--- src/rtl/uart_tx_fifo_pkg.sv ---
// Shared UART byte width and transmit-side FSM encodings.
// Imported by the FIFO, the top and anything sharing the uart_tx states.
package uart_tx_fifo_pkg;

   localparam int UART_DATA_W = 8;

   typedef enum logic [1:0] {
      IDLE      = 2'd0,
      START     = 2'd1,
      WAIT_DONE = 2'd2
   } tx_state_e;

endpackage

--- src/rtl/uart_tx_fifo_if.sv ---
// Host write port plus uart_tx handshake for the transmit FIFO.
// The master drives bytes and tx_busy; the slave is the FIFO block.
interface uart_tx_fifo_if #(
   parameter int DATA_W = 8,
   parameter int ADDR_W = 4
);

   logic              wr_en;
   logic [DATA_W-1:0] wr_data;
   logic              full;
   logic              empty;
   logic [ADDR_W:0]   count;
   logic              overflow;
   logic              clr_ovf;
   logic              tx_start;
   logic [DATA_W-1:0] tx_data;
   logic              tx_busy;

   modport master (
      output wr_en, wr_data, clr_ovf, tx_busy,
      input  full, empty, count, overflow, tx_start, tx_data
   );

   modport slave (
      input  wr_en, wr_data, clr_ovf, tx_busy,
      output full, empty, count, overflow, tx_start, tx_data
   );

endinterface

--- src/rtl/uart_tx_fifo_sync_fifo.sv ---
// Synchronous FIFO: storage, extended pointers, registered full/empty,
// occupancy count and a sticky overflow flag.
module uart_tx_fifo_sync_fifo #(
   parameter int DATA_W = 8,
   parameter int ADDR_W = 4
) (
   input  logic              clk,
   input  logic              rst_n,
   input  logic              wr_en,
   input  logic [DATA_W-1:0] wr_data,
   input  logic              rd_en,
   output logic [DATA_W-1:0] rd_data,
   input  logic              clr_ovf,
   output logic              full,
   output logic              empty,
   output logic [ADDR_W:0]   count,
   output logic              overflow
);

   localparam int DEPTH = 2 ** ADDR_W;

   logic [DATA_W-1:0] mem [DEPTH];
   logic [ADDR_W:0]   wr_ptr;
   logic [ADDR_W:0]   rd_ptr;
   logic [ADDR_W:0]   wr_ptr_nx;
   logic [ADDR_W:0]   rd_ptr_nx;
   logic              wr_ok;
   logic              rd_ok;

   // Full is judged on the registered flag, so a pop never frees room
   // for a write landing in the same cycle.
   assign wr_ok = wr_en & ~full;
   assign rd_ok = rd_en & ~empty;

   assign wr_ptr_nx = wr_ptr + {{ADDR_W{1'b0}}, wr_ok};
   assign rd_ptr_nx = rd_ptr + {{ADDR_W{1'b0}}, rd_ok};

   assign rd_data = mem[rd_ptr[ADDR_W-1:0]];
   assign count   = wr_ptr - rd_ptr;

   always_ff @(posedge clk) begin
      if (wr_ok) begin
         mem[wr_ptr[ADDR_W-1:0]] <= wr_data;
      end
   end

   always_ff @(posedge clk or negedge rst_n) begin
      if (!rst_n) begin
         wr_ptr   <= '0;
         rd_ptr   <= '0;
         full     <= 1'b0;
         empty    <= 1'b1;
         overflow <= 1'b0;
      end else begin
         wr_ptr <= wr_ptr_nx;
         rd_ptr <= rd_ptr_nx;
         full   <= (wr_ptr_nx[ADDR_W] != rd_ptr_nx[ADDR_W]) &&
                   (wr_ptr_nx[ADDR_W-1:0] == rd_ptr_nx[ADDR_W-1:0]);
         empty  <= (wr_ptr_nx == rd_ptr_nx);
         if (wr_en && full) begin
            overflow <= 1'b1;
         end else if (clr_ovf) begin
            overflow <= 1'b0;
         end
      end
   end

endmodule

--- src/rtl/uart_tx_fifo.sv ---
// Byte buffer ahead of uart_tx: pops one byte per frame, raises tx_start
// and holds it until uart_tx reports busy, then waits for the frame end.
module uart_tx_fifo
   import uart_tx_fifo_pkg::*;
#(
   parameter int DATA_W = UART_DATA_W,
   parameter int ADDR_W = 4
) (
   input  logic           clk,
   input  logic           rst_n,
   uart_tx_fifo_if.slave  bus
);

   tx_state_e         state_q;
   tx_state_e         state_d;
   logic              pop;
   logic              tx_start_q;
   logic              tx_start_d;
   logic [DATA_W-1:0] tx_data_q;
   logic [DATA_W-1:0] rd_data;
   logic              fifo_empty;

   uart_tx_fifo_sync_fifo #(
      .DATA_W (DATA_W),
      .ADDR_W (ADDR_W)
   ) u_fifo (
      .clk      (clk),
      .rst_n    (rst_n),
      .wr_en    (bus.wr_en),
      .wr_data  (bus.wr_data),
      .rd_en    (pop),
      .rd_data  (rd_data),
      .clr_ovf  (bus.clr_ovf),
      .full     (bus.full),
      .empty    (fifo_empty),
      .count    (bus.count),
      .overflow (bus.overflow)
   );

   assign bus.empty    = fifo_empty;
   assign bus.tx_start = tx_start_q;
   assign bus.tx_data  = tx_data_q;

   always_ff @(posedge clk or negedge rst_n) begin
      if (!rst_n) begin
         state_q    <= IDLE;
         tx_start_q <= 1'b0;
      end else begin
         state_q    <= state_d;
         tx_start_q <= tx_start_d;
      end
   end

   // A busy line already high on entering START counts as the ack.
   always_comb begin
      state_d = state_q;
      unique case (state_q)
         IDLE:      if (!fifo_empty) state_d = START;
         START:     if (bus.tx_busy) state_d = WAIT_DONE;
         WAIT_DONE: if (!bus.tx_busy) state_d = IDLE;
         default:   state_d = IDLE;
      endcase
   end

   always_comb begin
      pop        = (state_q == IDLE) && !fifo_empty;
      tx_start_d = (state_d == START);
   end

   // Loaded only on a pop, so it stays put for the whole frame.
   always_ff @(posedge clk or negedge rst_n) begin
      if (!rst_n) begin
         tx_data_q <= '0;
      end else if (pop) begin
         tx_data_q <= rd_data;
      end
   end

endmodule

--- src/flat_wrapper.sv ---
// flat-port wrapper written by rule: the top's interface ports become plain ports
module uart_tx_fifo_flat import uart_tx_fifo_pkg::*;
#(
   parameter int DATA_W = UART_DATA_W,
   parameter int ADDR_W = 4
)
  (clk, rst_n, bus_wr_en, bus_wr_data, bus_clr_ovf, bus_tx_busy, bus_full, bus_empty, bus_count, bus_overflow, bus_tx_start, bus_tx_data);
  uart_tx_fifo_if #(.DATA_W(DATA_W), .ADDR_W(ADDR_W)) bus_i ();
  input  logic clk;
  input  logic rst_n;
  input wire logic [$bits(bus_i.wr_en)-1:0] bus_wr_en;
  input wire logic [$bits(bus_i.wr_data)-1:0] bus_wr_data;
  input wire logic [$bits(bus_i.clr_ovf)-1:0] bus_clr_ovf;
  input wire logic [$bits(bus_i.tx_busy)-1:0] bus_tx_busy;
  output wire logic [$bits(bus_i.full)-1:0] bus_full;
  output wire logic [$bits(bus_i.empty)-1:0] bus_empty;
  output wire logic [$bits(bus_i.count)-1:0] bus_count;
  output wire logic [$bits(bus_i.overflow)-1:0] bus_overflow;
  output wire logic [$bits(bus_i.tx_start)-1:0] bus_tx_start;
  output wire logic [$bits(bus_i.tx_data)-1:0] bus_tx_data;
  assign bus_i.wr_en = bus_wr_en;
  assign bus_i.wr_data = bus_wr_data;
  assign bus_i.clr_ovf = bus_clr_ovf;
  assign bus_i.tx_busy = bus_tx_busy;
  assign bus_full = bus_i.full;
  assign bus_empty = bus_i.empty;
  assign bus_count = bus_i.count;
  assign bus_overflow = bus_i.overflow;
  assign bus_tx_start = bus_i.tx_start;
  assign bus_tx_data = bus_i.tx_data;
  uart_tx_fifo #(.DATA_W(DATA_W), .ADDR_W(ADDR_W)) u_core (.clk(clk), .rst_n(rst_n), .bus(bus_i));
endmodule
--- config.mk ---
export PLATFORM = asap7
export DESIGN_NAME = uart_tx_fifo_flat
export DESIGN_NICKNAME = d
export VERILOG_FILES = /design/src/rtl/uart_tx_fifo_pkg.sv /design/src/rtl/uart_tx_fifo_if.sv /design/src/rtl/uart_tx_fifo_sync_fifo.sv /design/src/rtl/uart_tx_fifo.sv /design/src/flat_wrapper.sv
export SDC_FILE = /design/constraint.sdc
export NUM_CORES = 1
export LEC_CHECK = 0
export BUFFER_PORTS_ARGS = -buffer_cell BUFx2_ASAP7_75t_R
export CORE_ASPECT_RATIO = 1.4
export CORE_MARGIN = 1.5
export CORE_UTILIZATION = 50
export CORNER = TC
export DETAILED_ROUTE_END_ITERATION = 16
export HOLD_SLACK_MARGIN = 10.0
export PLACE_DENSITY = 0.67
export SLEW_MARGIN = 30
export SYNTH_ARGS = -nofsm -noshare
export SYNTH_HDL_FRONTEND = slang
export SYNTH_HIERARCHICAL = 1
export SYNTH_MINIMUM_KEEP_SIZE = 0
export SYNTH_SLANG_ARGS = --single-unit
--- constraint.sdc ---
# times in ps, capacitances in fF
create_clock -name clk -period 470 [get_ports clk]
set_clock_uncertainty 10 [all_clocks]
set_input_delay 70.5 -clock clk [delete_from_list [all_inputs] [get_ports clk]]
set_output_delay 70.5 -clock clk [all_outputs]
set_load 1 [all_outputs]
==> results of run 1 <==
==> cells in the mapped netlist (3+ instances only) <==
cell / n
XNOR2x2: 8
AND4x2: 8
BUFx3: 13
AND3x1: 21
OR3x1: 25
AND3x2: 3
OR5x1: 3
NAND2x1: 111
AND2x2: 8
OAI21x1: 8
DFFASRHQNx1: 23
OR2x2: 8
BUFx6f: 16
AO21x1: 111
AO21x2: 6
AOI21x1: 3
NOR2x1: 55
OA21x2: 84
DFFHQNx1: 128
INVx1: 80
AND2x4: 3
OA211x2: 58
BUFx4f: 6
XOR2x2: 6
BUFx2: 31
==> sequential cells by signal, indices dropped and copies added, names as in the netlist <==
signal	flops
u_core/u_fifo/full	1
u_core/u_fifo/overflow	1
u_core/u_fifo/rd_ptr	5
u_core/bus.tx_start	1
u_core/u_fifo/empty	1
u_core/bus.tx_data	8
u_core/u_fifo/mem	128
u_core/u_fifo/wr_ptr	5
u_core/state_q	1
==> logic make-up after synthesis <==
| logic type | synth area share (%) |
|---|---|
| AOI/OAI and AO/OA | 25.8 |
| xor gates and xnor gates | 2.17 |
| adders and majority gates | 0.601 |
| buffers and inverters | 9.74 |
| DFF | 41.3 |
| other | 0.0784 |
| and+or+nand+nor | 20.3 |
==> area by class of cell <==
cell class / instances / share of cell area (%)
Timing Repair Buffer: 45 / 2.87
Inverter: 85 / 3.28
Multi-Input combinational cell: 549 / 45.4
Tie cell: 23 / 0.838
Tap cell: 130 / 3.16
Clock inverter: 7 / 0.522
Clock buffer: 25 / 5.53
Sequential cell: 151 / 38.4
==> per-stage QoR <==
| stage | cells | area [sq um] | power, mW | utilization (%) |
|---|---|---|---|---|
| after global placement | 974 | 112 | 2.06 | 50.8 |
| after detailed placement | 974 | 112 | 2.07 | 50.8 |
| final | 1015 | 120 | 2.54 | 54.4 |
| after floorplan | 876 | 112 | 1.97 | - |
| after CTS | 1014 | 120 | 2.54 | 54.3 |
| after global routing | 1015 | 120 | 2.62 | 54.4 |
==> worst register-to-register path: cells and delay by family, from the launching register on <==
kind / cells / stage delay [ps]
xor gates and xnor gates: 2 / 71
DFF: 1 / 104
buffers and inverters: 2 / 41
and+or+nand+nor: 4 / 151
==> timing repair <==
action	in CTS	in global routing
hold buffers	8	1
setup endpoints to repair	0	1
resized for setup	0	2
hold endpoints to repair	25	1
==> power by group through the flow <==
| stage | sequential (mW) | clock (mW) | combinational [mW] |
|---|---|---|---|
| after floorplan | 0.850 | 0 | 1.12 |
| after global placement | 0.876 | 0 | 1.18 |
| after detailed placement | 0.879 | 0 | 1.19 |
| after CTS | 0.867 | 0.476 | 1.20 |
| after global routing | 0.878 | 0.488 | 1.26 |
| final | 0.866 | 0.473 | 1.20 |
==> path summary, 6_finish.rpt <==
kind	start	endpoint
max	u_core/u_fifo/wr_ptr[1]	bus_count[4]
min	bus_wr_en	u_core/u_fifo/overflow
max reg2reg	u_core/bus.tx_start	u_core/u_fifo/full
min reg2reg	u_core/bus.tx_data[7]	u_core/bus.tx_data[7]
max in group asynchronous	rst_n	u_core/bus.tx_data[7]
min in group asynchronous	rst_n	u_core/u_fifo/empty
==> metal layers <==
metal	share of wire [%]	wire [um]	vias up	track usage (%)
M1	-	-	2860	-
M2	41	897	4123	18.9
M3	51	1130	313	17.5
M4	5.9	129	26	1.99
M5	1.9	41	0	2.08
M6	0	0	0	0
M7	0	0	-	0
==> flow_metrics.env, run 1 <==
export IMPL_vias=7322
export IMPL_grt_pass1_wl_mm=3.46
export IMPL_r2r_cells=8
export IMPL_cts_setup_buffers=0
export IMPL_p_int_mw=1.69
export IMPL_final_common_cell="DFFHQNx1"
export IMPL_root_buffer="BUFx4"
export IMPL_cts_tree="built"
export IMPL_areaGrowthSynthToFinish_pct=7.61
export IMPL_p_per_area_nw_per_um2=21200
export IMPL_synth_area_per_cell_sq_um=0.130
export IMPL_clkSlewWorstSetupHoldPaths_ps=16
export IMPL_ys_ff_latch=151
export IMPL_tightest_slew_ps=226
export IMPL_final_cell_mix="DFFHQNx1 (128), NAND2x1 (111), AO21x1 (111)"
export IMPL_outcome="completed"
export IMPL_vias_per_cell=7.21
export IMPL_htreeDepth=4
export IMPL_setup_viol=0
export IMPL_drc=0
export IMPL_yosysTopAreaCell="DFFHQNx1"
export IMPL_critPathSlowestCell="DFFASRHQNx1"
export IMPL_clock_sinks=151
export IMPL_post_drt_wl_per_cell_um=2.16
export IMPL_postRouteAntennaNets=0
export IMPL_combPwrFrac_pct=47.3
export IMPL_final_nets=887
export IMPL_antennaDiodeCount=0
export IMPL_period_minus_slack_ps=449
export IMPL_cp_common_cell="MAJx2"
export IMPL_grt_max_degree=111
export IMPL_ff2ff_setup_slack_ps=72
export IMPL_timing_critical_path_buf_inv=1
export IMPL_worstPathRequired_ps=390
export IMPL_core_sq_um=221
export IMPL_die_area_sq_um=323
export IMPL_first_global_vias=6826
export IMPL_pre_cts_slack_ps=80.4
export IMPL_drt_initial_drc_count=132
export IMPL_grt_ovfl_total=0
export IMPL_die_width_um=15.6
export IMPL_clockPowerShare_pct=18.6
export IMPL_hold_ws_ps=17.5
export IMPL_period_share_pct=95.6
export IMPL_rsz0062_at_grt="false"
export IMPL_insertion_delay_ps=87
export IMPL_yosys_warnings=34
export IMPL_critPathLaunchType="flip-flop"
export IMPL_seq_area_sq_um=46.0
export IMPL_cts_buffers_inserted=17
export IMPL_vdd_ir_drop_max_uv=4410
export IMPL_hold_depth=3
export IMPL_layout_setup_ws_ps=20.8
export IMPL_initial_core_util_pct=50.5
export IMPL_cp_depth=5
export IMPL_boundaryPins=30
export IMPL_drive_above_1_share_pct=32.1
export IMPL_firstDrtPassIters=3
export IMPL_crit_chain="FAx1 > MAJx2 > MAJx2 > XNOR2x2 > BUFx2"
export IMPL_gp_congestion=0.568
export IMPL_drv_slew=0
export IMPL_cp_max_fo=11
export IMPL_async_reset_ff_share_pct=15.2
export IMPL_fmax_mhz=2230
export IMPL_nFillCells=1171
export IMPL_ys_flop_type="DFFHQNx1"
export IMPL_yosysUniqueCellTypes=43
export IMPL_p_leak_nw=93.1
export IMPL_wl_mm=2.19
export IMPL_arrival_ps=369
export IMPL_yosysTopAreaCellShare_pct=33.5
export IMPL_io_buffers=29
export IMPL_std_cell_rows=65
export IMPL_end_kind="output pin"
export IMPL_netSwitchingFraction_pct=33.4
export IMPL_syn_inst=855
export IMPL_cp_top_family="adder cells"
export IMPL_track_usage_pct=8.35
export IMPL_slew_headroom_pct=29.4
export IMPL_die_y_um=20.7
export IMPL_synth_area_sq_um=112
export IMPL_multiInputGateArea_sq_um=54.5
export IMPL_yosysSeqAreaShare_pct=41.3
export IMPL_p_sw_mw=0.847
export IMPL_cap_violations=0
export IMPL_hold_viol_final=0
export IMPL_critPathKind="flip-flop to output pin"
export IMPL_post_dp_hpwl_mm=1.43
export IMPL_fin_setup_tns_ps=0
export IMPL_hp_class="input port to flip-flop"
export IMPL_synth_area_top_cells="DFFHQNx1 (33%), AO21x1 (8.7%), NAND2x1 (8.7%)"
export IMPL_cpPeakStageDelay_ps=104
export IMPL_seqPwrFrac_pct=34.1
export IMPL_clock_path_buffers=2
Note: power is estimated with default switching activity, not from simulation.
==> run 2: changes to the inputs <==
PLACE_DENSITY = 0.77   (was 0.67)
==> flow_metrics.env, run 2 (same netlist as run 1, synthesis figures left out) <==
export IMPL_outcome="completed"
export IMPL_post_dp_hpwl_mm=1.36
export IMPL_cpPeakStageDelay_ps=103
export IMPL_nFillCells=1127
export IMPL_post_drt_wl_per_cell_um=2.05
export IMPL_cts_setup_buffers=0
export IMPL_drc=0
export IMPL_wl_m4_um=146
export IMPL_layout_setup_ws_ps=18.0
export IMPL_fin_setup_tns_ps=0
export IMPL_firstDrtPassIters=4
export IMPL_die_y_um=20.7
export IMPL_p_per_area_nw_per_um2=20400
export IMPL_cp_top_family="adder cells"
export IMPL_drt_initial_drc_count=198
export IMPL_clock_sinks=151
export IMPL_fmax_mhz=2210
export IMPL_hold_viol_final=0
export IMPL_track_usage_pct=7.78
export IMPL_die_width_um=15.6
export IMPL_initial_core_util_pct=50.5
export IMPL_wl_mm=2.07
export IMPL_final_nets=885
export IMPL_postRouteAntennaNets=0
export IMPL_rsz0062_at_grt="false"
export IMPL_cts_tree="built"
export IMPL_boundaryPins=30
export IMPL_grt_pass1_wl_mm=3.26
export IMPL_critPathSlowestCell="DFFASRHQNx1"
export IMPL_insertion_delay_ps=86
export IMPL_timing_critical_path_buf_inv=1
export IMPL_antennaDiodeCount=0
export IMPL_vias=7174
export IMPL_final_cell_mix="DFFHQNx1 (128), NAND2x1 (111), AO21x1 (111)"
export IMPL_dr_wl_m3_mm=1.08
export IMPL_p_leak_nw=88.8
export IMPL_wl_m2_um=817
export IMPL_first_global_vias=6449
export IMPL_period_minus_slack_ps=452
export IMPL_crit_chain="FAx1 > MAJx2 > MAJx2 > XNOR2x2 > BUFx2"
export IMPL_std_cell_rows=65
export IMPL_clkSlewWorstSetupHoldPaths_ps=18
export IMPL_gp_congestion=0.545
export IMPL_die_area_sq_um=323
export IMPL_vias_per_cell=7.08
export IMPL_drive_above_1_share_pct=31.9
export IMPL_utilization_pct=53.2
export IMPL_cts_buffers_inserted=17
export IMPL_slew_headroom_pct=29.0
export IMPL_areaGrowthSynthToFinish_pct=5.36
export IMPL_dp_cells=973
export IMPL_final_cells=1013
export IMPL_worstPathRequired_ps=390
export IMPL_vdd_ir_drop_max_uv=4600
export IMPL_htreeDepth=4
export IMPL_pre_cts_slack_ps=83.9
export IMPL_final_common_cell="DFFHQNx1"
export IMPL_period_share_pct=96.2
export IMPL_seq_area_sq_um=46.0
export IMPL_grt_max_degree=111
export IMPL_multiInputGateArea_sq_um=54.5
export IMPL_fin_area_sq_um=118
export IMPL_cp_common_cell="MAJx2"
export IMPL_cp_max_fo=11
export IMPL_largest_reg_flops=128
export IMPL_io_buffers=29
export IMPL_setup_viol=0
export IMPL_arrival_ps=372
export IMPL_clock_path_buffers=2
export IMPL_tightest_slew_ps=227
export IMPL_drv_slew=0
export IMPL_dr_max_layer_used="M5"
export IMPL_root_buffer="BUFx4"
export IMPL_critPathKind="flip-flop to output pin"
export IMPL_place_area_sq_um=112
export IMPL_hp_class="input port to flip-flop"
export IMPL_hold_ws_ps=14.8
export IMPL_grt_ovfl_total=0
export IMPL_critPathLaunchType="flip-flop"
export IMPL_power_mw=2.39
export IMPL_end_kind="output pin"
export IMPL_core_sq_um=221
export IMPL_cap_violations=0
==> run 2: cell count changes in the layout (fill, tap and decap cells not counted), sizes merged <==
cell  previous run  this run
BUF             70        65
INV             92        95
==> run 2: final cells by class <==
cell class	count	area share (%)
Multi-Input combinational cell	549	46.4
Tap cell	130	3.23
Clock buffer	22	3.46
Inverter	85	3.35
Timing Repair Buffer	43	2.79
Tie cell	23	0.856
Clock inverter	10	0.720
Sequential cell	151	39.2
==> run 2: path summary, 6_finish.rpt <==
check	startpoint	end	slack, ps	cells past startpoint
hold reg to reg	u_core/bus.tx_data[5]	u_core/bus.tx_data[5]	48	1
hold / removal	bus_tx_busy	u_core/state_q[1]	15	3
setup reg to reg	u_core/u_fifo/rd_ptr[0]	u_core/bus.tx_data[4]	78	8
max in group asynchronous	rst_n	u_core/bus.tx_data[5]	363	5
min in group asynchronous	rst_n	u_core/u_fifo/empty	25	5
setup / recovery	u_core/u_fifo/wr_ptr[1]	bus_count[4]	18	5
==> run 2: metal layers <==
layer,global-route usage [%],vias to the layer above
M5,1.58,0
M3,16.4,318
M6,0,0
M7,0,-
M1,-,2855
M4,2.00,22
M2,17.6,3979
==> run 2: timing repair <==
action	CTS	global route
hold endpoints to repair	25	0
resized for setup	0	2
endpoints found under the setup margin	0	1
hold buffers	8	0
==> run 2: tightest hold or removal path, delay by kind of cell <==
kind,cells,cell delay (ps)
buffers and inverters,2,34
and+or+nand+nor,1,20
==> run 2: power breakdown <==
| group | internal (mW) | switching, mW | leakage (nW) |
|---|---|---|---|
| registers | 0.723 | 0.142 | 33.2 |
| clock network | 0.185 | 0.151 | 6.92 |
| logic | 0.654 | 0.538 | 48.7 |
